File: src/rtl/alu_flags_unit.sv
// alu_flags_unit: carry/zero flag register fed by the ALU compare block, plus
// a branch-condition evaluator that answers queries through a valid/ready
// channel backed by a 2-entry in-order result FIFO. Queries see the flag
// values that will be registered at the same edge, so a same-cycle flag write
// is visible to the query.
module alu_flags_unit #(
  parameter int WORD_WIDTH = 8
) (
  input  logic       clk_i,
  input  logic       rst_i,
  input  logic       fw_valid_i,
  input  logic [1:0] op_i,
  input  logic       above_i,
  input  logic       below_i,
  input  logic       q_valid_i,
  input  logic [2:0] q_cond_i,
  output logic       q_ready_o,
  output logic       res_valid_o,
  input  logic       res_ready_i,
  output logic       res_taken_o,
  output logic [1:0] res_flags_o,
  output logic       cf_o,
  output logic       zf_o
);

  // The compared words never enter this block; the width only has to make sense.
  if (WORD_WIDTH < 1) begin : g_width_check
    $error("alu_flags_unit: WORD_WIDTH must be at least 1");
  end

  // FIFO entry layout: [2] taken, [1] ZF, [0] CF
  logic       cf_reg;
  logic       zf_reg;
  logic       cf_next;
  logic       zf_next;
  logic       taken_next;
  logic [1:0] count_reg;
  logic [2:0] slot_reg [2];
  logic [2:0] push_entry;
  logic       push;
  logic       pop;

  // Next flag values; above & below together (illegal) falls out as CF=1, ZF=0.
  always_comb begin
    cf_next = cf_reg;
    zf_next = zf_reg;
    if (fw_valid_i && op_i[0]) begin
      cf_next = below_i;
    end
    if (fw_valid_i && op_i[1]) begin
      zf_next = ~(above_i | below_i);
    end
  end

  // Condition evaluation on the bypassed (next) flag values.
  always_comb begin
    taken_next = 1'b0;
    case (q_cond_i)
      3'b000:  taken_next = 1'b1;
      3'b001:  taken_next = zf_next;
      3'b010:  taken_next = ~zf_next;
      3'b011:  taken_next = cf_next;
      3'b100:  taken_next = ~cf_next;
      3'b101:  taken_next = ~cf_next & ~zf_next;
      3'b110:  taken_next = cf_next | zf_next;
      default: taken_next = 1'b0;
    endcase
  end

  // Ready depends on state only, so a pop while full frees a slot next cycle.
  assign q_ready_o   = ~rst_i & (count_reg != 2'd2);
  assign push        = q_valid_i & q_ready_o;
  assign res_valid_o = (count_reg != 2'd0);
  assign pop         = res_valid_o & res_ready_i;
  assign push_entry  = {taken_next, zf_next, cf_next};

  assign res_taken_o = res_valid_o & slot_reg[0][2];
  assign res_flags_o = res_valid_o ? slot_reg[0][1:0] : 2'b00;
  assign cf_o        = cf_reg;
  assign zf_o        = zf_reg;

  // Flag register: updated every cycle from the next-value logic.
  always_ff @(posedge clk_i) begin
    if (rst_i) begin
      cf_reg <= 1'b0;
      zf_reg <= 1'b0;
    end else begin
      cf_reg <= cf_next;
      zf_reg <= zf_next;
    end
  end

  // Result FIFO: slot 0 is always the head; entries shift down on pop.
  always_ff @(posedge clk_i) begin
    if (rst_i) begin
      count_reg   <= 2'd0;
      slot_reg[0] <= 3'b000;
      slot_reg[1] <= 3'b000;
    end else begin
      case ({push, pop})
        2'b10: begin
          if (count_reg == 2'd0) begin
            slot_reg[0] <= push_entry;
          end else begin
            slot_reg[1] <= push_entry;
          end
          count_reg <= count_reg + 2'd1;
        end
        2'b01: begin
          slot_reg[0] <= slot_reg[1];
          count_reg   <= count_reg - 2'd1;
        end
        2'b11: begin
          // Count unchanged; the new entry lands behind whatever remains.
          if (count_reg == 2'd1) begin
            slot_reg[0] <= push_entry;
          end else begin
            slot_reg[0] <= slot_reg[1];
            slot_reg[1] <= push_entry;
          end
        end
        default: begin
        end
      endcase
    end
  end

endmodule

File: config.mk
export PLATFORM = ihp-sg13g2
export DESIGN_NAME = alu_flags_unit
export DESIGN_NICKNAME = d
export VERILOG_FILES = /design/src/rtl/alu_flags_unit.sv
export SDC_FILE = /design/constraint.sdc
export NUM_CORES = 1
export LEC_CHECK = 0
export BUFFER_PORTS_ARGS = -buffer_cell sg13g2_buf_2
export CAP_MARGIN = 30
export CORE_AREA = 20 20 83 86
export DETAILED_ROUTE_END_ITERATION = 8
export DIE_AREA = 0 0 103 106
export PLACE_DENSITY_LB_ADDON = 0.12
export SYNTH_ARGS = -nofsm -noshare
export SYNTH_HDL_FRONTEND = slang
export SYNTH_SLANG_ARGS = --single-unit
File: constraint.sdc
create_clock -name clk_i -period 0.9 [get_ports clk_i]
set_input_delay 0.18 -clock clk_i [delete_from_list [all_inputs] [get_ports clk_i]]
set_output_delay 0.18 -clock clk_i [all_outputs]
set_load 0.005 [all_outputs]
# [Word-level counts from Yosys, hierarchy flattened]
# Memories as Yosys holds them, arrays and structs flattened.
# Index checks and enable logic that the tools add are counted.
[classes] add_sub_neg=2 multipliers=0 n_div=0 n_lt_le_gt_ge=0 n_eq_ne=11 shift=0 muxes=32 bitwise=17 n_reduce_logical=6
[op_table] operator="2-to-1 mux 1 bit" count=23
[op_table] operator="2-to-1 mux 3 bit" count=6
[op_table] operator="== test 3 bit, second input constant" count=3
[op_table] operator="bitwise OR 1 bit" count=8
[op_table] operator="one-hot mux 1 bit (7 select lines)" count=1
[op_table] operator="== test 3 x 2 -> 1 bit, second input constant" count=2
[op_table] operator="bitwise AND 1 bit" count=5
[op_table] operator="== test 2 x 1 -> 1 bit, second input constant" count=2
[op_table] operator="== test 2 bit, second input constant" count=2
[op_table] operator="NOT 1 bit" count=4
[op_table] operator="one-hot mux 2 bit (2 select lines)" count=1
[op_table] operator="nonzero test 2 bit" count=2
[op_table] operator="== test 3 x 1 -> 1 bit, second input constant" count=1
[op_table] operator="zero test 3 bit" count=1
[op_table] operator="adder 2 x 1 -> 2 bit, second input constant" count=1
[op_table] operator="logical AND 1 bit" count=2
[op_table] operator="zero test 2 bit" count=1
[op_table] operator="2-to-1 mux 2 bit" count=1
[op_table] operator="inequality test 2 bit, second input constant" count=1
[op_table] operator="subtractor 2 x 1 -> 2 bit, second input constant" count=1
[totals] register_bits=4 latch_bits=0 ram_bits=6 romBits=0 out_inout_bits=7 word_cells=72 memories=1
[mem_list] memory="slot_reg" words=2 width=3 rd=2 rd_ports_with_merged_regs=0 write_ports=2 line_no="38" rtl="logic [2:0] slot_reg [2];"

# [Depth between registers and ports, before layout]
# Gate-level depths: netlist of the first run.
[logic_depth] depth_word=11 ltp_mapped=6 depth_no_buf=5

# [Worst setup path before layout of the first run]
# Ideal clock, no wire load.
[synth_timing] path_type="register to register" startpoint="register count_reg[1]" endpoint="memory slot_reg[0][2]" arrival_ps=770 setup_slack_ps=1 stages_incl_launch_ff=7 path_buffers=1 synth_period_minus_slack_ps=899 cell_sequence="dfrbpq_1 > buf_16 > nor2_2 > mux2_1 > nor2_2 > a22oi_1 > o21ai_1"
[synth_lines] element="from (decl)" line_no="37" rtl="logic [1:0] count_reg;"
[synth_lines] element="from (signal assigned)" line_no="107" rtl="count_reg <= count_reg + 2'd1;"
[synth_lines] element="from (signal assigned)" line_no="111" rtl="count_reg <= count_reg - 2'd1;"
[synth_lines] element="to (decl)" line_no="38"

# [Final worst setup path of the first run]
[layout_timing] startpoint="register count_reg[0]" endpoint="output res_flags_o[1]"
[layout_between] elab_chain_cells=2
[layout_rtl] element="nonzero test 2 bit" line_no="73" rtl="assign res_valid_o = (count_reg != 2'd0);"
[layout_rtl] element="2-to-1 mux 2 bit" line_no="78" rtl="assign res_flags_o = res_valid_o ? slot_reg[0][1:0] : 2'b00;"
[layout_rtl] element="to (decl)" line_no="21" rtl="output logic [1:0] res_flags_o,"
# No other way between the ends.

==> flow_summary.json, run 1 <==
{
  "cap_viol_max_count": 0,
  "worst_slew_pin_tran_ps": 131,
  "die_w_um": 103,
  "final_layout_net_count": 140,
  "cts-hold-fix-buffers": 0,
  "antenna_found_initial": 0,
  "run_status": "finished clean",
  "number_of_global_route_vias_before_repair": 667,
  "drt_first_iter_violations": 21,
  "cp-start-kind": "register",
  "die_area_um2": 10900,
  "timing.rr.start": "count_reg[0]$_SDFFE_PP0P_",
  "tritoncts.num_buffers": 3,
  "yosys-top-cells-area": "sg13g2_dfrbpq_1, sg13g2_nor2b_1, sg13g2_o21ai_1",
  "htree_levels": 1,
  "p_leak_uw": 0.138,
  "path_class_of_the_lowest_slack_min_delay_path": "input pin to register",
  "gp_routability_congestion": 0.463,
  "ys_warn_count": 1,
  "floorplan.initialDensity_pct": 33.1,
  "crit_path_end_kind": "output port",
  "number_of_flip_flops_in_the_largest_register": 6,
  "chipHeight_um": 106,
  "wire_length_of_the_first_global_routing_pass_um": 3840,
  "power.internal_uw": 770,
  "globalRoute.totalOverflow": 0,
  "postSynthAreaPerCell_um2": 14.7,
  "via_count": 634,
  "antenna_cells": 0,
  "clock_latency_ps": 160,
  "synth_cell_type_count": 26,
  "seq_power_share_pct": 67.6,
  "post-synth-top-area-cell": "sg13g2_dfrbpq_1",
  "layout-area-overhead-vs-synth_pct": 25.5,
  "drt_first_pass_iters": 4,
  "grt_start_max_net_pins": 7,
  "timing.critical_path.to": "res_flags_o[1]",
  "worst-path-max-fanout": 5,
  "p_comb_share_pct": 16.5,
  "power_frac_clock_pct": 15.9,
  "routed_wire_length_per_instance_um": 19.3,
  "grt_setup_unrepaired": "true",
  "drtAntennaViolNets": 0,
  "design.core.area_um2": 3770,
  "postCtsSetupBuffers": 0,
  "clock-skew-final_ps": 3.74,
  "post_detailed_route_drc_marker_count": 0,
  "clock_tree.root_cell": "sg13g2_buf_2",
  "io_buffer_count": 18,
  "reg2reg_to": "slot_reg[0][2]$_DFFE_PP_",
  "final_period_minus_worst_setup_slack_ps": 866,
  "syn-instance-count": 85,
  "final-setup-viol-count": 0,
  "path_class": "register to output port",
  "yosysSeqAreaShare_pct": 39.2,
  "drt-vias-per-instance": 5.03,
  "power_switching_uw": 172,
  "power_density_nw_per_um2": 600,
  "fillerInstances": 265,
  "detailed_place_hpwl_um": 2070,
  "ys_ff_latch": 10,
  "placed_cells_incl_taps": 123,
  "worst_ep_required_time_ps": 720,
  "core.rowCount": 16,
  "final_min_period_over_clock_period_pct": 96.2,
  "final_max_slew_viol_count": 0,
  "timing.slew.headroom_pct": 94.8,
  "cts_tree": "built",
  "total_wire_length_um": 2430,
  "cp-startpoint": "count_reg[0]$_SDFFE_PP0P_",
  "synth_top_area_share_pct": 39.2,
  "cp.arrival_ps": 690,
  "tritoncts_num_sinks": 10,
  "max_clock_freq_ghz": 1.15,
  "final_cell_area_um2": 1570,
  "worst-r2r-setup-slack_ps": 50,
  "ff2ff_path_depth": 5,
  "synth_area_um2": 1250,
  "grtUsageTotal_pct": 3.21,
  "n_tap_cell": 0,
  "ioPinCount": 19,
  "post_route_cells_drive_above_1_share_pct": 29.4,
  "clock_pin_slew_worst_setup_and_hold_paths_ps": 60,
  "pins_over_their_fanout_limit": 0,
  "stdcell_count": 126,
  "swShare_pct": 18.2,
  "cts_max_path_buffers": 2,
  "hold_viol": 0,
  "irDropWorstVdd_v": 0.00318,
  "placed_cell_area_um2": 1520
}
[synth_stat cells]
master            n
sg13g2_nand2_1    7
sg13g2_or3_1      1
sg13g2_buf_1      1
sg13g2_nor3_1     3
sg13g2_nor2_2     3
sg13g2_nor2_1     8
sg13g2_nor2b_1    9
sg13g2_mux2_1     3
sg13g2_inv_1      6
sg13g2_mux2_2     1
sg13g2_dfrbpq_1  10
sg13g2_nand2_2    1
sg13g2_o21ai_1    7
sg13g2_nand4_1    2
sg13g2_nor3_2     1
sg13g2_buf_16     1
sg13g2_inv_4      1
sg13g2_tiehi      1
sg13g2_nor4_2     1
sg13g2_a21oi_2    1
sg13g2_nand2b_1   4
sg13g2_a22oi_1    4
sg13g2_a21oi_1    4
sg13g2_or4_1      1
sg13g2_nand3_1    3
sg13g2_nand3b_1   1
[critical path: stages (launching register included)]
cell             delay, ps
sg13g2_dfrbpq_2        210
sg13g2_nor2_2          100
sg13g2_buf_2           110
sg13g2_nor2b_1          40
sg13g2_buf_2            80
[layout make-up]
| class | instances | area [µm²] | share of cell area, % |
|---|---|---|---|
| timing repair buffer | 31 | 261 | 16.6 |
| inverter | 7 | 43.5 | 2.77 |
| clock buffer | 3 | 27.2 | 1.73 |
| tie | 10 | 72.6 | 4.62 |
| multi-input combinational | 65 | 671 | 42.8 |
| sequential | 10 | 494 | 31.4 |
[power groups by stage]
stage	combinational (µW)	sequential (µW)	clock, µW
after detailed placement	152	644	0
after CTS	153	635	159
final	156	636	150
after global placement	149	644	0
after floorplan	94.5	641	0
after global routing	172	636	180
[through the flow]
step	worst slack (ps)	utilization, %	power, µW	TNS (ps)	hold WS, ps
after CTS	2.16	41.2	948	0	254
after global routing	-40.9	41.6	987	-201	248
after global placement	12.5	40.3	793	0	271
after detailed placement	-3.35	40.3	796	-3.55	274
final	34.2	41.6	941	0	262
after floorplan	1.33	-	736	0	260
[how the worst min path moves through the flow]
stage                              from                  endpoint  depth (start not counted)
3_3_place_gp   slot_reg[0][0]$_DFFE_PP_  slot_reg[0][0]$_DFFE_PP_                          2
6_report                    q_cond_i[1]  slot_reg[0][5]$_DFFE_PP_                          4
2_1_floorplan  slot_reg[0][0]$_DFFE_PP_  slot_reg[0][0]$_DFFE_PP_                          2
4_1_cts                     q_cond_i[1]  slot_reg[0][5]$_DFFE_PP_                          4
5_1_grt                     q_cond_i[1]  slot_reg[0][5]$_DFFE_PP_                          4
3_5_place_dp   slot_reg[0][1]$_DFFE_PP_  slot_reg[0][1]$_DFFE_PP_                          2
[placed cells by master, fill, tap and decap left out, types with 2 or more instances in the layout]
master / instances
sg13g2_a22oi_1: 4
sg13g2_nand3_1: 3
sg13g2_nor2_2: 3
sg13g2_buf_1: 11
sg13g2_mux2_1: 3
sg13g2_inv_1: 6
sg13g2_nor2_1: 8
sg13g2_tiehi: 10
sg13g2_dfrbpq_2: 2
sg13g2_o21ai_1: 7
sg13g2_nor3_2: 2
sg13g2_nand2b_1: 4
sg13g2_nor2b_2: 2
sg13g2_nor3_1: 2
sg13g2_dfrbpq_1: 8
sg13g2_nand2_1: 7
sg13g2_nor2b_1: 7
sg13g2_nand4_1: 2
sg13g2_buf_2: 23
sg13g2_a21oi_1: 4
[what timing repair did]
item                                    4_1_cts  5_1_grt
gates cloned                                  0        0
endpoints found under the setup margin        5        8
pin swaps                                     1        2
gates resized for setup                       3        3
[kinds of logic after synthesis]
family / share of synthesized area (%)
simple gates: 34.0
compound gates: 12.6
flops: 39.2
buf+inv: 7.69
mux: 5.95
other cells: 0.581
[per-layer routing]
layer	GRT usage [%]	routed length [µm]	vias up	part of all wire, %
Metal5	0	0	-	0
Metal3	5.04	946	0	39
Metal4	0	0	0	0
Metal2	8.28	1480	264	61
Metal1	-	-	370	-
Power figures use the tool's default switching activity.
==> inputs of run 2 (changes only) <==
--- a/config.mk
+++ b/config.mk
@@ -5,7 +5,7 @@
 export SDC_FILE = /design/constraint.sdc
 export NUM_CORES = 1
 export LEC_CHECK = 0
-export BUFFER_PORTS_ARGS = -buffer_cell sg13g2_buf_2
+export BUFFER_PORTS_ARGS = -buffer_cell sg13g2_buf_4
 export CAP_MARGIN = 30
 export CORE_AREA = 20 20 83 86
 export DETAILED_ROUTE_END_ITERATION = 8
==> constraint.sdc (replaced) <==
create_clock -name clk_i -period 1 [get_ports clk_i]
set_input_delay 0.2 -clock clk_i [delete_from_list [all_inputs] [get_ports clk_i]]
set_output_delay 0.2 -clock clk_i [all_outputs]
set_load 0.005 [all_outputs]
==> run 2 against run 1 <==
- combinational power down 7%
- via count down 2.5%
- total power down 9.2%
- largest cell class unchanged
- highest routed layer is now Metal4
==> flow_summary.json, run 2 (same netlist as run 1, synthesis figures left out) <==
{
  "fillerInstances": 244,
  "number_of_flip_flops_in_the_largest_register": 6,
  "path_class_of_the_lowest_slack_min_delay_path": "input pin to register",
  "power.internal_uw": 702,
  "critical_path.slowest_cell": "sg13g2_dfrbpq_2",
  "tritoncts_num_sinks": 10,
  "route.metal4.wl_um": 14,
  "power_switching_uw": 152,
  "clock_tree.root_cell": "sg13g2_buf_2",
  "cap_viol_max_count": 0,
  "area.sequential_um2": 494,
  "design.core.area_um2": 3770,
  "die_w_um": 103,
  "grtUsageTotal_pct": 3.10,
  "final-setup-viol-count": 0,
  "clock_latency_ps": 150,
  "grt_start_max_net_pins": 9,
  "run_status": "finished clean",
  "via_count": 618,
  "die_area_um2": 10900,
  "io_buffer_count": 18,
  "drt_first_iter_violations": 27,
  "timing.slew.headroom_pct": 94.4,
  "wl_metal2_um": 1350,
  "cp_cell_sequence": "nor2_2 -> buf_2 -> nor2b_1 -> buf_4",
  "final_max_slew_viol_count": 0,
  "final_min_period_over_clock_period_pct": 90.6,
  "floorplan.initialDensity_pct": 33.1,
  "postCtsSetupBuffers": 0,
  "layout_common_cells": "sg13g2_buf_4, sg13g2_tiehi, sg13g2_nor2b_1, sg13g2_nor2_1, sg13g2_dfrbpq_1",
  "p_comb_share_pct": 17.0,
  "clock_pin_slew_worst_setup_and_hold_paths_ps": 60,
  "final_period_minus_worst_setup_slack_ps": 906,
  "final_layout_net_count": 133,
  "worst_slew_pin_tran_ps": 142,
  "wl_metal3_um": 859,
  "cts-hold-fix-buffers": 0,
  "drt_first_pass_iters": 4,
  "post_route_cells_drive_above_1_share_pct": 29.4,
  "wire_length_of_the_first_global_routing_pass_um": 3720,
  "total_wire_length_um": 2220,
  "max_clock_freq_ghz": 1.10,
  "cts_max_path_buffers": 2,
  "cp.arrival_ps": 710,
  "n_tap_cell": 0,
  "cp-start-kind": "register",
  "routed_wire_length_per_instance_um": 18.7,
  "final_cell_area_um2": 1610,
  "critical-path-max-stage-delay_ps": 220,
  "power_frac_clock_pct": 16.0,
  "stdcell_count": 119,
  "power_density_nw_per_um2": 532,
  "placed_cell_area_um2": 1570,
  "antenna_cells": 0,
  "clock-skew-final_ps": 2.33,
  "multi_input_comb_area_um2": 660,
  "globalRoute.totalOverflow": 0,
  "timing.setup.tns_ps": 0,
  "p_leak_uw": 0.141,
  "layout-area-overhead-vs-synth_pct": 28.4,
  "tritoncts.num_buffers": 3,
  "drtAntennaViolNets": 0,
  "ioPinCount": 19,
  "crit_path_end_kind": "output port",
  "swShare_pct": 17.8,
  "pins_over_their_fanout_limit": 0,
  "cts_tree": "built",
  "core.rowCount": 16,
  "worst-path-max-fanout": 6,
  "detailed_place_hpwl_um": 1900,
  "placed_cells_incl_taps": 116,
  "worst_ep_required_time_ps": 800,
  "gp_routability_congestion": 0.455,
  "htree_levels": 1,
  "grt_setup_unrepaired": "false",
  "path_class": "register to output port",
  "final_common_cell": "sg13g2_buf_4",
  "cp_top_family": "flip-flops",
  "antenna_found_initial": 0,
  "hold_viol": 0,
  "seq_power_share_pct": 67.0,
  "irDropWorstVdd_v": 0.00289,
  "drt-vias-per-instance": 5.19,
  "number_of_global_route_vias_before_repair": 660,
  "crit_buf_inv": 2,
  "post_detailed_route_drc_marker_count": 0,
  "chipHeight_um": 106
}
## run 2: power by group through the flow
stage	registers [µW]	logic (µW)	clock network, µW
3_3_place_gp	580	143	0
2_1_floorplan	577	85.0	0
6_report	573	145	137
3_5_place_dp	580	144	0
5_1_grt	573	162	161
4_1_cts	570	144	145
## run 2: timing repair
action | 4_1_cts | 5_1_grt
endpoints found under the hold margin | 0 | 0
setup endpoints to repair | 0 | 8
resized for setup | 0 | 4
## run 2: path summary, 6_finish.rpt
kind / endpoint / slack [ps] / from / cells past startpoint
max: res_flags_o[1] / 90 / count_reg[0]$_SDFFE_PP0P_ / 4
max reg2reg: slot_reg[0][2]$_DFFE_PP_ / 110 / count_reg[0]$_SDFFE_PP0P_ / 5
min reg2reg: slot_reg[0][0]$_DFFE_PP_ / 290 / slot_reg[0][0]$_DFFE_PP_ / 2
min: count_reg[1]$_SDFFE_PP0P_ / 200 / rst_i / 2
## run 2: cell type report
cell class	instances	share of cell area (%)
flip-flops and latches	10	30.7
inverters	7	2.71
repair buffers	24	19.2
multi-input cells	65	41.1
clock buffers	3	1.69
tie cells	10	4.52
## run 2: per-layer routing
metal   track usage (%)  vias to the layer above  share of wire (%)
Metal1                -                      355                  -
Metal2             8.00                      261                 61
Metal4                0                        0               0.63
Metal5                0                        -                  0
Metal3             4.87                        2                 39
## run 2: stage by stage
step	hold slack, ps	utilization [%]	total power, µW	setup WS, ps
6_report	200	42.5	855	93.6
5_1_grt	184	42.5	895	9.68
4_1_cts	191	42.3	860	21.8
3_5_place_dp	274	41.6	724	51.5
3_3_place_gp	270	41.6	723	65.4
2_1_floorplan	260	-	662	101
==> inputs of run 3 (changes only) <==
--- a/config.mk
+++ b/config.mk
@@ -10,6 +10,7 @@
 export CORE_AREA = 20 20 83 86
 export DETAILED_ROUTE_END_ITERATION = 8
 export DIE_AREA = 0 0 103 106
+export GPL_TIMING_DRIVEN = 0
 export PLACE_DENSITY_LB_ADDON = 0.12
 export SYNTH_ARGS = -nofsm -noshare
 export SYNTH_HDL_FRONTEND = slang
==> run 3 against run 2 <==
- sequential power is essentially flat
- sequential share of layout area shrank 0.58 points
- combinational power grew 8%
- first-iteration DRC count shrank 22%
- utilization grew 0.82 points
- clock skew grew 1.8 ps
- clock-buffer cell count is the same
- non-clock buffer count shrank 1
- cell count shrank 0.84%
- via count grew 2.8%
- critical path depth grew 1
- design area grew 1.9%
==> flow_summary.json, run 3 (same netlist as run 1, synthesis figures left out) <==
{
  "layout-area-overhead-vs-synth_pct": 30.9,
  "grt_setup_unrepaired": "true",
  "final_core_util_pct": 43.4,
  "run_status": "finished clean",
  "number_of_global_route_vias_before_repair": 627,
  "drt_first_pass_iters": 4,
  "final_layout_net_count": 132,
  "hold_path_startpoint": "slot_reg[0][0]$_DFFE_PP_",
  "path_class_of_the_lowest_slack_min_delay_path": "register to register",
  "hold_slack_ps": 290,
  "core.rowCount": 16,
  "post_detailed_route_drc_marker_count": 0,
  "routed_wire_length_per_instance_um": 19.6,
  "die_w_um": 103,
  "path_class": "register to output port",
  "cts_tree": "built",
  "number_of_flip_flops_in_the_largest_register": 6,
  "final_max_slew_viol_count": 0,
  "final_period_minus_worst_setup_slack_ps": 955,
  "chipHeight_um": 106,
  "grtUsageTotal_pct": 3.16,
  "clock_latency_ps": 150,
  "hold_viol": 0,
  "gp_routability_congestion": 0.457,
  "place_ws_ps": -154,
  "cts-hold-fix-buffers": 0,
  "postLayoutSetupSlackWorst_ps": 45.1,
  "tritoncts_num_sinks": 10,
  "globalRoute.totalOverflow": 0,
  "timing.rr.start": "count_reg[1]$_SDFFE_PP0P_",
  "tritoncts.num_buffers": 3,
  "clock_tree.root_cell": "sg13g2_buf_2",
  "worst_ep_required_time_ps": 800,
  "floorplan.initialDensity_pct": 33.1,
  "irDropWorstVdd_v": 0.00353,
  "p_leak_uw": 0.140,
  "total_wire_length_um": 2310,
  "power_density_nw_per_um2": 528,
  "ioPinCount": 19,
  "grt_start_max_net_pins": 9,
  "cts_max_path_buffers": 2,
  "clock_pin_slew_worst_setup_and_hold_paths_ps": 50,
  "cp-start-kind": "register",
  "timing.slew.headroom_pct": 94.2,
  "antenna_found_initial": 0,
  "layout_common_cells": "sg13g2_buf_4, sg13g2_tiehi, sg13g2_nor2_1, sg13g2_dfrbpq_1",
  "drt_first_iter_violations": 21,
  "clock-skew-final_ps": 4.08,
  "final_min_period_over_clock_period_pct": 95.5,
  "die_area_um2": 10900,
  "timing.setup.tns_ps": 0,
  "drt-vias-per-instance": 5.38,
  "via_count": 635,
  "wire_length_of_the_first_global_routing_pass_um": 3780,
  "post_route_cells_drive_above_1_share_pct": 32.2,
  "crit_path_end_kind": "output port",
  "worst_slew_pin_tran_ps": 146,
  "cap_viol_max_count": 0,
  "placed_cells_incl_taps": 114,
  "final-setup-viol-count": 0,
  "htree_levels": 1,
  "cp-startpoint": "count_reg[1]$_SDFFE_PP0P_",
  "cp.arrival_ps": 750,
  "design.core.area_um2": 3770,
  "max_clock_freq_ghz": 1.05,
  "n_tap_cell": 0,
  "stdcell_count": 118,
  "io_buffer_count": 18,
  "pins_over_their_fanout_limit": 0,
  "antenna_cells": 0,
  "worst-path-max-fanout": 6,
  "detailed_place_hpwl_um": 1940,
  "final_common_cell": "sg13g2_buf_4",
  "drtAntennaViolNets": 0
}
## run 3: cell count changes in the layout (fill, tap and decap cells not counted), sizes merged
cell	before	now
buf	27	26
## run 3: layout make-up
type / instances / area (µm²)
clock buffers: 3 / 27.2
tie cells: 10 / 72.6
inverters: 7 / 45.4
multi-input cells: 65 / 668
repair buffers: 22 / 323
plain buffers: 1 / 7.26
flip-flops and latches: 10 / 494
fillers: 251 / 2140
## run 3: layer usage
metal   vias to the layer above  wire [µm]  track usage (%)
Metal5                        -          0                0
Metal3                        4        905             4.64
Metal4                        0         27                0
Metal2                      275       1380             8.60
Metal1                      356          -                -
## run 3: timing repair
item	in CTS	in global routing
gates resized for setup	5	4
setup buffers	1	1
setup endpoints to repair	9	8
pin swaps	1	1
## run 3: power by group
| part | internal [µW] | switching [µW] |
|---|---|---|
| combinational | 86.4 | 70.2 |
| clock | 59.6 | 75.5 |
| sequential | 563 | 9.11 |
## run 3: per-stage QoR
stage               instance area [µm²]  power, µW
floorplan                          1320        662
global placement                   1580        724
detailed placement                 1590        727
CTS                                1620        868
global route                       1640        903
finish                             1640        864
## run 3: critical path: stages (launching register included)
cell and delay [ps]:
sg13g2_dfrbpq_2 210, sg13g2_buf_8 80, sg13g2_nor2_2 100, sg13g2_buf_8 110, sg13g2_nor2b_2 30, sg13g2_buf_4 70
## run 3: final timing paths
kind                                    to  slack [ps]  cells after the start
hold / removal    slot_reg[0][0]$_DFFE_PP_         290                      2
hold reg to reg   slot_reg[0][0]$_DFFE_PP_         290                      2
setup reg to reg  slot_reg[0][2]$_DFFE_PP_          50                      6
setup / recovery            res_flags_o[0]          50                      5
